==> config.mk <==
export PLATFORM = asap7
export DESIGN_NAME = load_store_unit
export DESIGN_NICKNAME = d
export VERILOG_FILES = /design/src/rtl/load_store_unit_pkg.sv /design/src/rtl/load_store_unit_load_align.sv /design/src/rtl/load_store_unit.sv
export SDC_FILE = /design/constraint.sdc
export NUM_CORES = 1
export LEC_CHECK = 0
export BUFFER_PORTS_ARGS = -buffer_cell BUFx3_ASAP7_75t_R
export CAP_MARGIN = 30
export CORE_MARGIN = 2.5
export CORE_UTILIZATION = 53
export CORNER = BC
export CTS_CLUSTER_SIZE = 12
export DETAILED_ROUTE_END_ITERATION = 10
export PLACE_DENSITY = 0.81
export SYNTH_ARGS = -nofsm -noshare
export SYNTH_HDL_FRONTEND = slang
export SYNTH_HIERARCHICAL = 1
export SYNTH_MINIMUM_KEEP_SIZE = 0
export SYNTH_SLANG_ARGS = --single-unit
==> constraint.sdc <==
# times in ps, capacitances in fF
create_clock -name clk -period 222 [get_ports clk]
set_clock_uncertainty 20 [all_clocks]
set_input_delay 33.3 -clock clk [delete_from_list [all_inputs] [get_ports clk]]
set_output_delay 33.3 -clock clk [all_outputs]
set_load 2 [all_outputs]
==> src/rtl/load_store_unit_pkg.sv <==
// +----------------------------------------------------------------------------+
// | load_store_unit_pkg : shared encodings for the data-memory stage           |
// | Rev 1.0 - initial release                                                  |
// +----------------------------------------------------------------------------+
`default_nettype none

package load_store_unit_pkg;

  localparam int W_MEM_CMD = 2;
  localparam logic [W_MEM_CMD-1:0] MEM_CMD_NOP   = 2'd0;
  localparam logic [W_MEM_CMD-1:0] MEM_CMD_READ  = 2'd1;
  localparam logic [W_MEM_CMD-1:0] MEM_CMD_WRITE = 2'd2;

  localparam logic [1:0] SZ_BYTE = 2'd0;
  localparam logic [1:0] SZ_HALF = 2'd1;
  localparam logic [1:0] SZ_WORD = 2'd2;

  localparam logic [31:0] LSU_DEADBEEF = 32'hDEADBEEF;

  typedef enum logic [1:0] {
    LSU_IDLE = 2'd0,
    LSU_REQ  = 2'd1,
    LSU_DONE = 2'd2
  } lsu_state_e;

  // Size code 3 is handled as a word access.
  function automatic logic is_aligned(input logic [1:0] sz, input logic [1:0] k);
    case (sz)
      SZ_BYTE: is_aligned = 1'b1;
      SZ_HALF: is_aligned = ~k[0];
      default: is_aligned = (k == 2'd0);
    endcase
  endfunction

endpackage

`default_nettype wire

==> src/rtl/load_store_unit_load_align.sv <==
// +----------------------------------------------------------------------------+
// | lsu_load_align : shifts the addressed lane down and sign/zero extends it   |
// | Rev 1.0 - initial release                                                  |
// +----------------------------------------------------------------------------+
`default_nettype none

module lsu_load_align
  import load_store_unit_pkg::*;
(
  input  logic [31:0] word,
  input  logic [1:0]  k,
  input  logic [1:0]  size,
  input  logic        ld_signed,
  output logic [31:0] result
);

  logic [31:0] shifted;

  always_comb begin
    shifted = word >> {k, 3'b000};
    result  = shifted;
    case (size)
      SZ_BYTE: result = {{24{ld_signed & shifted[7]}}, shifted[7:0]};
      SZ_HALF: result = {{16{ld_signed & shifted[15]}}, shifted[15:0]};
      default: result = shifted;
    endcase
  end

endmodule

`default_nettype wire

==> src/rtl/load_store_unit.sv <==
// +----------------------------------------------------------------------------+
// | load_store_unit : req/ack data-memory stage with byte lanes and CPU stall  |
// | Optional macro LSU_TIMEOUT_EN adds an ack timeout with bus_err reporting.  |
// | Rev 1.0 - initial release                                                  |
// +----------------------------------------------------------------------------+
`default_nettype none

module load_store_unit
  import load_store_unit_pkg::*;
#(
  parameter int W_ADDR      = 32,
  parameter int W_DATA      = 32,
  parameter int TIMEOUT_CYC = 255
) (
  input  logic                 clk,
  input  logic                 rst,
  input  logic                 req_valid,
  input  logic [W_MEM_CMD-1:0] mem_cmd,
  input  logic [1:0]           size,
  input  logic                 ld_signed,
  input  logic [W_ADDR-1:0]    addr,
  input  logic [W_DATA-1:0]    wdata,
  output logic                 stall,
  output logic [W_DATA-1:0]    rdata,
  output logic                 rdata_valid,
  output logic                 misalign,
  output logic                 bus_err,
  output logic                 m_req,
  output logic                 m_we,
  output logic [W_ADDR-3:0]    m_addr,
  output logic [3:0]           m_be,
  output logic [W_DATA-1:0]    m_wdata,
  input  logic                 m_ack,
  input  logic [W_DATA-1:0]    m_rdata
);

  lsu_state_e  state;
  logic [1:0]  k;
  logic        active;
  logic        aligned;
  logic        start;
  logic [3:0]  be_next;
  logic [W_DATA-1:0] wdata_next;
  logic [1:0]  k_q;
  logic [1:0]  size_q;
  logic        signed_q;
  logic [W_DATA-1:0] load_word;

  assign k       = addr[1:0];
  assign active  = (state == LSU_IDLE) && req_valid && (mem_cmd != MEM_CMD_NOP);
  assign aligned = is_aligned(size, k);
  assign start   = active & aligned;

  // Gated by reset so that a reset mid-access drops the stall immediately.
  assign stall    = rst & (start | (state == LSU_REQ));
  assign misalign = rst & active & ~aligned;

  always_comb begin
    be_next    = 4'hF;
    wdata_next = wdata;
    if (mem_cmd == MEM_CMD_WRITE) begin
      case (size)
        SZ_BYTE: begin
          be_next    = 4'b0001 << k;
          wdata_next = {4{wdata[7:0]}};
        end
        SZ_HALF: begin
          be_next    = 4'b0011 << k;
          wdata_next = {2{wdata[15:0]}};
        end
        default: ;
      endcase
    end
  end

  lsu_load_align u_load_align (
    .word      (m_rdata),
    .k         (k_q),
    .size      (size_q),
    .ld_signed (signed_q),
    .result    (load_word)
  );

`ifdef LSU_TIMEOUT_EN
  localparam int W_CNT = ($clog2(TIMEOUT_CYC + 1) > 8) ? $clog2(TIMEOUT_CYC + 1) : 8;
  logic [W_CNT-1:0] cnt;
  logic             expired;

  assign expired = (cnt == W_CNT'(TIMEOUT_CYC - 1));
`else
  assign bus_err = 1'b0;
`endif

  always_ff @(posedge clk or negedge rst) begin
    if (!rst) begin
      state       <= LSU_IDLE;
      rdata       <= '0;
      rdata_valid <= 1'b0;
      m_req       <= 1'b0;
      m_we        <= 1'b0;
      m_addr      <= '0;
      m_be        <= '0;
      m_wdata     <= '0;
      k_q         <= '0;
      size_q      <= '0;
      signed_q    <= 1'b0;
`ifdef LSU_TIMEOUT_EN
      bus_err     <= 1'b0;
      cnt         <= '0;
`endif
    end else begin
      rdata_valid <= 1'b0;
`ifdef LSU_TIMEOUT_EN
      bus_err     <= 1'b0;
`endif
      case (state)
        LSU_IDLE: begin
          if (start) begin
            state    <= LSU_REQ;
            m_req    <= 1'b1;
            m_we     <= (mem_cmd == MEM_CMD_WRITE);
            m_addr   <= addr[W_ADDR-1:2];
            m_be     <= be_next;
            m_wdata  <= wdata_next;
            k_q      <= k;
            size_q   <= size;
            signed_q <= ld_signed;
`ifdef LSU_TIMEOUT_EN
            cnt      <= '0;
`endif
          end
        end
        LSU_REQ: begin
          if (m_ack) begin
            state <= LSU_DONE;
            m_req <= 1'b0;
            if (!m_we) begin
              rdata       <= load_word;
              rdata_valid <= 1'b1;
            end
          end
`ifdef LSU_TIMEOUT_EN
          else if (expired) begin
            state   <= LSU_DONE;
            m_req   <= 1'b0;
            bus_err <= 1'b1;
            if (!m_we) begin
              rdata       <= LSU_DEADBEEF;
              rdata_valid <= 1'b1;
            end
          end else begin
            cnt <= cnt + 1'b1;
          end
`endif
        end
        // The CPU advances at this edge; its still-presented request is not restarted.
        LSU_DONE: state <= LSU_IDLE;
        default:  state <= LSU_IDLE;
      endcase
    end
  end

endmodule

`default_nettype wire

# == Yosys cells after proc, flatten, opt, wreduce, memory -nomap -nowiden ==
# Index checks and enable logic that the tools add are counted.
# W data, S select, Z words.
# classes
eq_ne,6
shift,3
mux,15
bitwise,10
reduce_logical,12
# op_table
operator,count
$pmux W32 S2,2
$mux W32,1
$shr A32 B5 Y32,1
$logic_not A2 Y1,4
$pmux W4 S2,1
$and A1 B1 Y1,6
$eq A2 B1 Y1 const B,3
$reduce_and A3 Y1,2
$mux W1,5
$mux W2,2
$mux W4,1
$ne A2 B2 Y1 const B,2
$pmux W1 S2,2
$pmux W2 S2,1
$reduce_and A2 Y1,2
$reduce_bool A2 Y1,2
$shl A1 B2 Y4 const A,1
$shl A2 B2 Y4 const A,1
$not A1 Y1,3
$eq A2 B2 Y1 const B,1
$logic_and A1 B1 Y1,2
$or A1 B1 Y1,1
# word_totals
register_bits,108
elab_cells,57

# == Depth between registers and ports, before layout ==
# Gate-level depths: netlist of run 1.
# logic_depth
word_depth,6
ltp_mapped,9

# == Modules after synthesis ==
# Netlist of run 1, hierarchy kept.
# by_module_without_submodules
module,instances,cells_per_inst,area_each_um2,seq_area_each_um2
load_store_unit,1,532,76.545,40.941
lsu_load_align,1,148,13.472,0.000

# == Least setup slack after synthesis of run 1 ==
# No wires, ideal clock.
# synth_timing
path_kind,register to register
start,register k_q[1]
end,register rdata[25]
t_arrival_ps,182.8
required_ps,196.6
path_slack_ps,13.7
path_stages_with_launch,10
cell_sequence,DFFASRHQNx1 -> INVx1 -> BUFx6f -> AND2x4 -> AO21x1 -> AO32x1 -> BUFx6f -> BUFx12f -> OR3x2 -> AO21x1
# synth_between
elab_chain_len,3
word_cells_on_any_way,4
# synth_lines
item,line_no,rtl
"start, declared",load_store_unit.sv:44,logic [1:0] k_q;
"start signal, assigned",load_store_unit.sv:125,k_q <= k;
$shr A32 B5 Y32 *,load_store_unit_load_align.sv:20,"shifted = word >> {k, 3'b000};"
"$and A1 B1 Y1, on equally long branches","load_store_unit_load_align.sv:24, load_store_unit_load_align.sv:23",
$pmux W32 S2 *,load_store_unit_load_align.sv:22,case (size)
via load_word[25],load_store_unit.sv:47,logic [W_DATA-1:0] load_word;
"end signal, assigned",load_store_unit.sv:138,rdata <= load_word;
"end, declared",load_store_unit.sv:24,"output logic [W_DATA-1:0] rdata,"
# Mark *: on every way through the listed nets, which the timed path passes. The rest lies on a longest branch.
# A chain may end at the register's enable or synchronous reset.

# == Worst setup path after layout of run 1 ==
# layout_timing
start,register state[0]
end,output port stall
# layout_between
elab_chain_len,6
word_cells_on_any_way,7
# layout_lines
item,line_no,rtl
"start, declared",load_store_unit.sv:37,lsu_state_e state;
"start signal, assigned",load_store_unit.sv:96,state <= LSU_IDLE;
"start signal, assigned",load_store_unit.sv:119,state <= LSU_REQ;
"start signal, assigned",load_store_unit.sv:135,state <= LSU_DONE;
$logic_not A2 Y1,load_store_unit.sv:50,assign active = (state == LSU_IDLE) && req_valid && (mem_cmd != MEM_CMD_NOP);
$logic_and A1 B1 Y1 (2 in series),load_store_unit.sv:50,
$and A1 B1 Y1,load_store_unit.sv:52,assign start = active & aligned;
$or A1 B1 Y1 *,load_store_unit.sv:55,assign stall = rst & (start | (state == LSU_REQ));
$and A1 B1 Y1 *,load_store_unit.sv:55,
"end, declared",load_store_unit.sv:23,"output logic stall,"
# Mark *: on every way between the ends. The rest lies on a longest branch, timed or not.

==> results_dict.tcl, run 1 <==
set metrics [dict create \
    design.portCount 209 \
    fill_cells 808 \
    p_seq_share_pct 34.5 \
    clkPwrFrac_pct 12.4 \
    hold_slack_ps 2.12 \
    avgViaCountPerCell 6.24 \
    drive_gt1_share_pct 52.1 \
    cts_buffers 9 \
    fin_crit_ps 229 \
    layout_common_cells "BUFx3, BUFx2, AO21x1" \
    violations "setup timing" \
    diodes 0 \
    end_kind "primary output" \
    final.setup.tns_ps -7.86 \
    finalWeightedCongestion 0.568 \
    fin_area_um2 130 \
    final_max_slew_viol_count 0 \
    slowest_delay_ps 47 \
    clk_latency_ps 50 \
    leakage_nw 73.5 \
    grt_usage_pct 9.53 \
    dieArea_um2 325 \
    crit_buf_inv 1 \
    drv.max_cap_violation_count 0 \
    synth.avg_cell_area_um2 0.132 \
    max_freq_mhz 4370 \
    netlist_area_um2 90.0 \
    clockBufferDepth 2 \
    placed_area_um2 113 \
    place_ws_ps 11.0 \
    vias 7926 \
    internal-power_mw 2.20 \
    row_count 47 \
    worst-r2r-setup-slack_ps 4 \
    grt_pass1_vias 7393 \
    wl_m2_um 829 \
    p_sw_share_pct 35.1 \
    crit_arrival_ps 176 \
    fin_crit_sh_pct 103 \
    yosysUniqueCellTypes 29 \
    seqCellArea_um2 40.9 \
    grt_pass1_wl_um 3970 \
    cts_root_buf "BUFx4" \
    portBuffers 207 \
    yosysSeqAreaShare_pct 45.5 \
    grt.overflow.total 0 \
    tightest_slew_ps 170 \
    cpLargestDelayFamily "flip-flops" \
    rsz0062_at_grt "true" \
    die_w_um 18.0 \
    dr.pass1.iters 4 \
    combPwrFrac_pct 53.1 \
    hp-class "input pin to flop" \
    route.detailed.drc 0 \
    die_y_um 18.0 \
    hold_viol 0 \
    synth_cells 680 \
    route.m4.wl_um 379 \
    htreeDepth 3 \
    grt_max_degree 101 \
    multi_input_area_um2 39.4 \
    crit_path_cell_trace "OA211x2, AND4x2, OA21x2, BUFx6f" \
    drtIter0Drc 250 \
    p_switching_mw 1.19 \
    clk_pin_slew_ps 23 \
    final_common_cell "BUFx3" \
    hpwl_um 1860 \
    setup_viol 2 \
    worst_ir_drop_vdd_mv 8.43 \
    cp.required_ps 169 \
    slowest_stage "DFFASRHQNx1" \
    cts_tree "built" \
    power.density_nw_per_um2 26200 \
    core-area_um2 164 \
    criticalPathCategory "flop to primary output" \
    yosys_warnings 33 \
    crit_fanout 2 \
    fin_ws_ps -6.80 \
    slew_headroom_pct 46.9 \
    synth_seq_cells 108 \
    cts.sinks 108 \
    finalWirelength_um 2630 \
    area_growth_pct 43.9 \
    power_mw 3.39 \
    drtAntennaViolNets 0 \
    nNetsFinal 1277 \
    wire_per_inst_um 2.07 \
    start_kind "flop" \
    wl_m3_um 1230 \
    run_status "finished with violations" \
    initial_utilization_pct 54.7 \
]
==> cells in the mapped netlist (all sizes together) <==
cell type	count	area (um^2)
BUF	43	4.45
NAND3	1	0.160
OR4	2	0.204
NAND2	25	2.19
AOI21	3	0.350
OAI21	2	0.233
OR3	17	1.63
TIELO	1	0.0437
INV	118	5.21
AO21	131	11.5
OA21	16	1.63
AO32	1	0.117
OA211	13	1.52
AND3	14	1.22
AND2	109	9.59
OR2	10	0.875
AND4	15	1.53
TIEHI	1	0.0437
NOR2	33	2.89
OA31	16	3.50
DFFASRHQN	108	40.9
AO211	1	0.233
==> power groups by stage <==
| stage | registers [mW] | logic [mW] | clock network [mW] |
|---|---|---|---|
| final | 1.17 | 1.80 | 0.422 |
| after global routing | 1.18 | 1.89 | 0.441 |
| after CTS | 1.17 | 1.79 | 0.423 |
| after detailed placement | 1.19 | 1.65 | 0 |
| after global placement | 1.19 | 1.64 | 0 |
| after floorplan | 1.17 | 1.12 | 0 |
==> layer usage <==
metal	vias up	global-route usage (%)
M1	3036	-
M2	4118	18.8
M3	624	18.8
M4	146	4.73
M5	2	4.46
M6	0	0
M7	-	0
==> kinds of logic (layout without fill, tap and decap cells) <==
group | Yosys count | count (layout) | share of synthesized area [%]
simple gates | 226 | 226 | 22.5
other cells | 2 | 109 | 0.0972
compound gates | 183 | 183 | 21.2
flops | 108 | 108 | 45.5
buf+inv | 161 | 551 | 10.7
==> through the flow <==
stage                     cells  utilization [%]
final                      1271             78.8
after global routing       1271             78.8
after CTS                  1259             77.9
after detailed placement   1067             69.0
after global placement     1067             69.0
after floorplan             787                -
==> path summary, 6_finish.rpt <==
path                            cells after the start   startpoint     endpoint
worst max register to register                      7     state[0]  m_wdata[27]
worst min register to register                      1        m_req        m_req
min in group asynchronous                           4          rst    m_addr[3]
worst min-delay path                                4  m_rdata[12]     rdata[4]
max in group asynchronous                           4          rst   m_addr[18]
worst max-delay path                                4     state[0]        stall
==> final cells by class <==
class | count | area share, %
clock inverters | 4 | 0.293
inverters | 118 | 4.02
clock buffers | 12 | 1.08
repair buffers | 417 | 26.8
flip-flops and latches | 108 | 31.6
well taps | 94 | 2.12
multi-input cells | 409 | 30.4
tie cells | 109 | 3.68
==> flip-flops by register name (all words and copies together), names as in the netlist, 2 cells and up <==
| signal | cells |
|---|---|
| state | 2 |
| rdata | 32 |
| k_q | 2 |
| m_be | 4 |
| m_addr | 30 |
| m_wdata | 32 |
| size_q | 2 |
==> what timing repair did <==
action,4_1_cts,5_1_grt
gates cloned,0,3
gates resized for setup,3,8
pin swaps,1,2
setup endpoints to repair,2,27
hold endpoints to repair,84,3
setup buffers,2,6
hold buffers,174,3
==> worst min-delay path, delay by kind of cell <==
family / cells / cell delay (ps)
AOI/OAI and AO/OA: 3 / 43
buffers and inverters: 1 / 10
(Power assumes the default switching activity.)
==> run 2, diff against run 1 <==
--- a/config.mk
+++ b/config.mk
@@ -8,11 +8,12 @@
 export BUFFER_PORTS_ARGS = -buffer_cell BUFx3_ASAP7_75t_R
 export CAP_MARGIN = 30
 export CORE_MARGIN = 2.5
-export CORE_UTILIZATION = 53
+export CORE_UTILIZATION = 55
 export CORNER = BC
+export CTS_BUF_LIST = BUFx8_ASAP7_75t_R
 export CTS_CLUSTER_SIZE = 12
 export DETAILED_ROUTE_END_ITERATION = 10
-export PLACE_DENSITY = 0.81
+export PLACE_DENSITY_LB_ADDON = 0.12
 export SYNTH_ARGS = -nofsm -noshare
 export SYNTH_HDL_FRONTEND = slang
 export SYNTH_HIERARCHICAL = 1
==> results_dict.tcl, run 2 (same netlist as run 1, synthesis figures left out) <==
set metrics [dict create \
    grt_max_degree 72 \
    setup_viol 0 \
    multi_input_area_um2 39.4 \
    die_w_um 17.8 \
    layout_common_cells "BUFx3, AO21x1, INVx1" \
    diodes 0 \
    worst_ir_drop_vdd_mv 7.45 \
    portBuffers 207 \
    route.m4.wl_um 331 \
    initial_utilization_pct 56.9 \
    crit_path_cell_trace "OA211x2, AND4x2, OA21x2, BUFx3" \
    vias 7378 \
    run_status "finished, final reports clean" \
    start_kind "flop" \
    cts.sinks 108 \
    final_max_slew_viol_count 0 \
    row_count 46 \
    grt.overflow.total 0 \
    design.portCount 209 \
    area_growth_pct 37.1 \
    slowest_delay_ps 42 \
    crit_fanout 2 \
    route.detailed.drc 0 \
    tightest_slew_ps 105 \
    fill_cells 787 \
    slowest_stage "DFFASRHQNx1" \
    drtIter0Drc 219 \
    nNetsFinal 1192 \
    drive_gt1_share_pct 48.2 \
    drtAntennaViolNets 0 \
    finalWeightedCongestion 0.574 \
    fin_ws_ps 1.79 \
    hp-class "input pin to flop" \
    grt_usage_pct 9.11 \
    power.density_nw_per_um2 27000 \
    rsz0062_at_grt "true" \
    crit_arrival_ps 167 \
    slew_headroom_pct 67.1 \
    grt_pass1_wl_um 3720 \
    cp.required_ps 169 \
    wl_m3_um 1110 \
    instances_no_fill 1183 \
    htreeDepth 3 \
    place_ws_ps 13.9 \
    dieArea_um2 317 \
    cts_buffers 9 \
    hpwl_um 1850 \
    criticalPathCategory "flop to primary output" \
    avgViaCountPerCell 6.24 \
    end_kind "primary output" \
    dr.pass1.iters 4 \
    finalWirelength_um 2430 \
    dp_cells 1065 \
    seqCellArea_um2 40.9 \
    fin_crit_sh_pct 99.2 \
    hold_viol 0 \
    clockBufferDepth 2 \
    die_y_um 17.8 \
    leakage_nw 68.7 \
    clk_pin_slew_ps 15 \
    hold_slack_ps 1.36 \
    max_freq_mhz 4540 \
    fin_crit_ps 220 \
    clk_latency_ps 42 \
    final_common_cell "BUFx3" \
    drv.max_cap_violation_count 0 \
    wire_per_inst_um 2.05 \
    power_mw 3.33 \
    cts_root_buf "BUFx8" \
    cts_tree "built" \
    wl_m2_um 802 \
    core-area_um2 158 \
    grt_pass1_vias 6990 \
    top_regs "m_wdata: 32 flops, rdata: 32 flops, m_addr: 30 flops" \
]
==> run 2: final timing paths <==
kind                       slack (ps)     endpoint  cells after the start     start
setup / recovery                    2        stall                      4  state[0]
hold / removal                      1    size_q[1]                      3   size[1]
setup reg to reg                   10    rdata[16]                      7    k_q[1]
hold reg to reg                    19        m_req                      1     m_req
max in group asynchronous         133   m_addr[26]                      4       rst
min in group asynchronous           5  m_wdata[26]                      4       rst
==> run 2: through the flow <==
stage	area (um^2)	TNS, ps	util [%]
floorplan	94.7	0	-
global placement	113	0	71.7
detailed placement	113	0	71.7
CTS	123	0	77.9
global route	123	-4.34	77.9
finish	123	0	77.9
==> run 2: area by class of cell <==
| type | count | share of cell area, % |
|---|---|---|
| Clock buffer | 9 | 1.28 |
| Clock inverter | 6 | 0.638 |
| Inverter | 118 | 4.22 |
| Multi-Input combinational cell | 409 | 31.9 |
| Sequential cell | 108 | 33.2 |
| Tap cell | 92 | 2.17 |
| Tie cell | 109 | 3.86 |
| Timing Repair Buffer | 332 | 22.7 |
==> run 2: critical path: cells and delay by family, from the launching register on <==
| kind | cells | cell delay [ps] |
|---|---|---|
| DFF | 1 | 42 |
| AOI/OAI and AO/OA | 2 | 40 |
| and+or+nand+nor | 1 | 28 |
| buffers and inverters | 1 | 13 |
==> run 2: power by group <==
part	internal (mW)	switching, mW	total (mW)
logic	0.942	0.746	1.69
clock network	0.204	0.268	0.472
registers	1.02	0.152	1.17
total	2.16	1.16	3.33
==> run 2: metal layers <==
| layer | vias up | share of wire, % | track usage (%) |
|---|---|---|---|
| M6 | 0 | 0 | 0 |
| M3 | 558 | 46 | 17.4 |
| M5 | 0 | 7.8 | 4.38 |
| M1 | 2865 | - | - |
| M4 | 147 | 14 | 4.88 |
| M2 | 3808 | 33 | 18.2 |
| M7 | - | 0 | 0 |
==> run 2: timing repair <==
| item | CTS | global route |
|---|---|---|
| gates resized for setup | 1 | 0 |
| setup endpoints to repair | 1 | 1 |
| endpoints found under the hold margin | 77 | 0 |
| setup buffers | 2 | 0 |
| hold buffers | 101 | 0 |
| gates cloned | 0 | 0 |
| pin swaps | 1 | 0 |
==> run 3, diff against run 2 <==
==> constraint.sdc (replaced) <==
# times in ps, capacitances in fF
create_clock -name clk -period 203 [get_ports clk]
set_clock_uncertainty 20 [all_clocks]
set_input_delay 30.45 -clock clk [delete_from_list [all_inputs] [get_ports clk]]
set_output_delay 30.45 -clock clk [all_outputs]
set_load 2 [all_outputs]
==> results_dict.tcl, run 3 (same netlist as run 1, synthesis figures left out) <==
set metrics [dict create \
    route.detailed.drc 0 \
    setup_viol 36 \
    start_kind "flop" \
    grt_pass1_vias 7114 \
    end_kind "primary output" \
    drive_gt1_share_pct 50.4 \
    cp.required_ps 153 \
    leakage_nw 76.8 \
    initial_utilization_pct 56.9 \
    crit_path_cell_trace "OA211x2, AND4x2, OA21x2, BUFx6f" \
    wire_per_inst_um 2.15 \
    design.portCount 209 \
    dr.pass1.iters 4 \
    violations "setup timing" \
    slowest_delay_ps 43 \
    slew_headroom_pct 66.1 \
    fill_cells 740 \
    dieArea_um2 317 \
    top_regs "m_wdata: 32 flops, rdata: 32 flops, m_addr: 30 flops" \
    final.setup.tns_ps -224 \
    hold_viol 0 \
    wl_m2_um 812 \
    die_y_um 17.8 \
    hpwl_um 1830 \
    die_w_um 17.8 \
    core-area_um2 158 \
    place_ws_ps 1.18 \
    fin_area_um2 129 \
    avgViaCountPerCell 6.44 \
    finalWeightedCongestion 0.570 \
    cts_root_buf "BUFx8" \
    dp_cells 1072 \
    drtIter0Drc 253 \
    hp-class "input pin to flop" \
    finalWirelength_um 2600 \
    grt_max_degree 71 \
    crit_buf_inv 1 \
    grt_usage_pct 9.39 \
    clockBufferDepth 2 \
    htreeDepth 3 \
    max_freq_mhz 4560 \
    grt.overflow.total 0 \
    drtAntennaViolNets 0 \
    rsz0062_at_grt "true" \
    cts_tree "built" \
    fin_ws_ps -16.3 \
    run_status "finished with violations" \
    power_mw 3.72 \
    worst_ir_drop_vdd_mv 8.00 \
    nNetsFinal 1219 \
    route.m4.wl_um 367 \
    seqCellArea_um2 40.9 \
    final_common_cell "BUFx3" \
    power.density_nw_per_um2 28900 \
    wl_m3_um 1210 \
    clk_pin_slew_ps 17 \
    slowest_stage "DFFASRHQNx1" \
    instances_no_fill 1210 \
    final_max_slew_viol_count 0 \
    portBuffers 207 \
    multi_input_area_um2 40.4 \
    fin_crit_ps 219 \
    fin_crit_sh_pct 108 \
    drv.max_cap_violation_count 0 \
    crit_fanout 2 \
    vias 7791 \
    row_count 46 \
    placed_area_um2 114 \
    criticalPathCategory "flop to primary output" \
    clk_latency_ps 44 \
    cpLargestDelayFamily "flip-flops" \
    area_growth_pct 43.0 \
    layout_common_cells "BUFx3, AO21x1, INVx1" \
    tightest_slew_ps 108 \
    final_util_pct 81.3 \
    diodes 0 \
    grt_pass1_wl_um 3830 \
    hold_slack_ps 0.733 \
    cts_buffers 9 \
    crit_arrival_ps 169 \
    cts.sinks 108 \
]
==> run 3: cell count changes in the layout (fill, tap and decap cells not counted), sizes merged <==
cell | before | now
OA21 | 16 | 17
CKINVDC | 1 | 2
INV | 123 | 122
BUF | 341 | 367
==> run 3: worst paths after layout <==
check                          from  slack (ps)    endpoint  depth (start not counted)
max in group asynchronous       rst          87    rdata[7]                          5
min                        addr[16]         0.7  m_addr[14]                          4
min reg2reg                   m_req          19       m_req                          1
min in group asynchronous       rst           9       m_req                          4
max                        state[0]         -16       stall                          4
max reg2reg                state[1]         -13  m_wdata[8]                          7
==> run 3: repair_timing <==
| action | CTS | global route |
|---|---|---|
| setup buffers | 1 | 12 |
| gates cloned | 1 | 5 |
| endpoints found under the setup margin | 18 | 62 |
| hold buffers | 104 | 0 |
| gates resized for setup | 4 | 48 |
| endpoints found under the hold margin | 82 | 0 |
| pin swaps | 1 | 5 |
==> run 3: metal layers <==
layer | track usage, % | up-vias
M3 | 18.1 | 629
M4 | 4.33 | 146
M2 | 18.9 | 4093
M6 | 0 | 0
M1 | - | 2921
M7 | 0 | -
M5 | 4.89 | 2
==> run 3: area by class of cell <==
cell class	instances	area share, %
clock buffers	9	1.22
clock inverters	6	0.691
inverters	118	4.05
multi-input cells	410	31.3
flip-flops and latches	108	31.8
well taps	92	2.08
tie cells	109	3.70
repair buffers	358	25.1
==> run 3: worst reg2reg max path: stages, from the launching register on <==
cell and delay (ps):
DFFASRHQNx1 57, NAND3x1 11, OR4x2 37, BUFx6f 20, BUFx6f 15, BUFx12f 14, NAND2x1 10, OA31x2 22
==> run 3: power by group <==
group	total [mW]	switching (mW)	leakage (nW)	internal (mW)
registers	1.29	0.176	12.4	1.11
clock network	0.504	0.286	1.70	0.218
logic	1.93	0.840	62.7	1.09
total	3.72	1.30	76.8	2.42
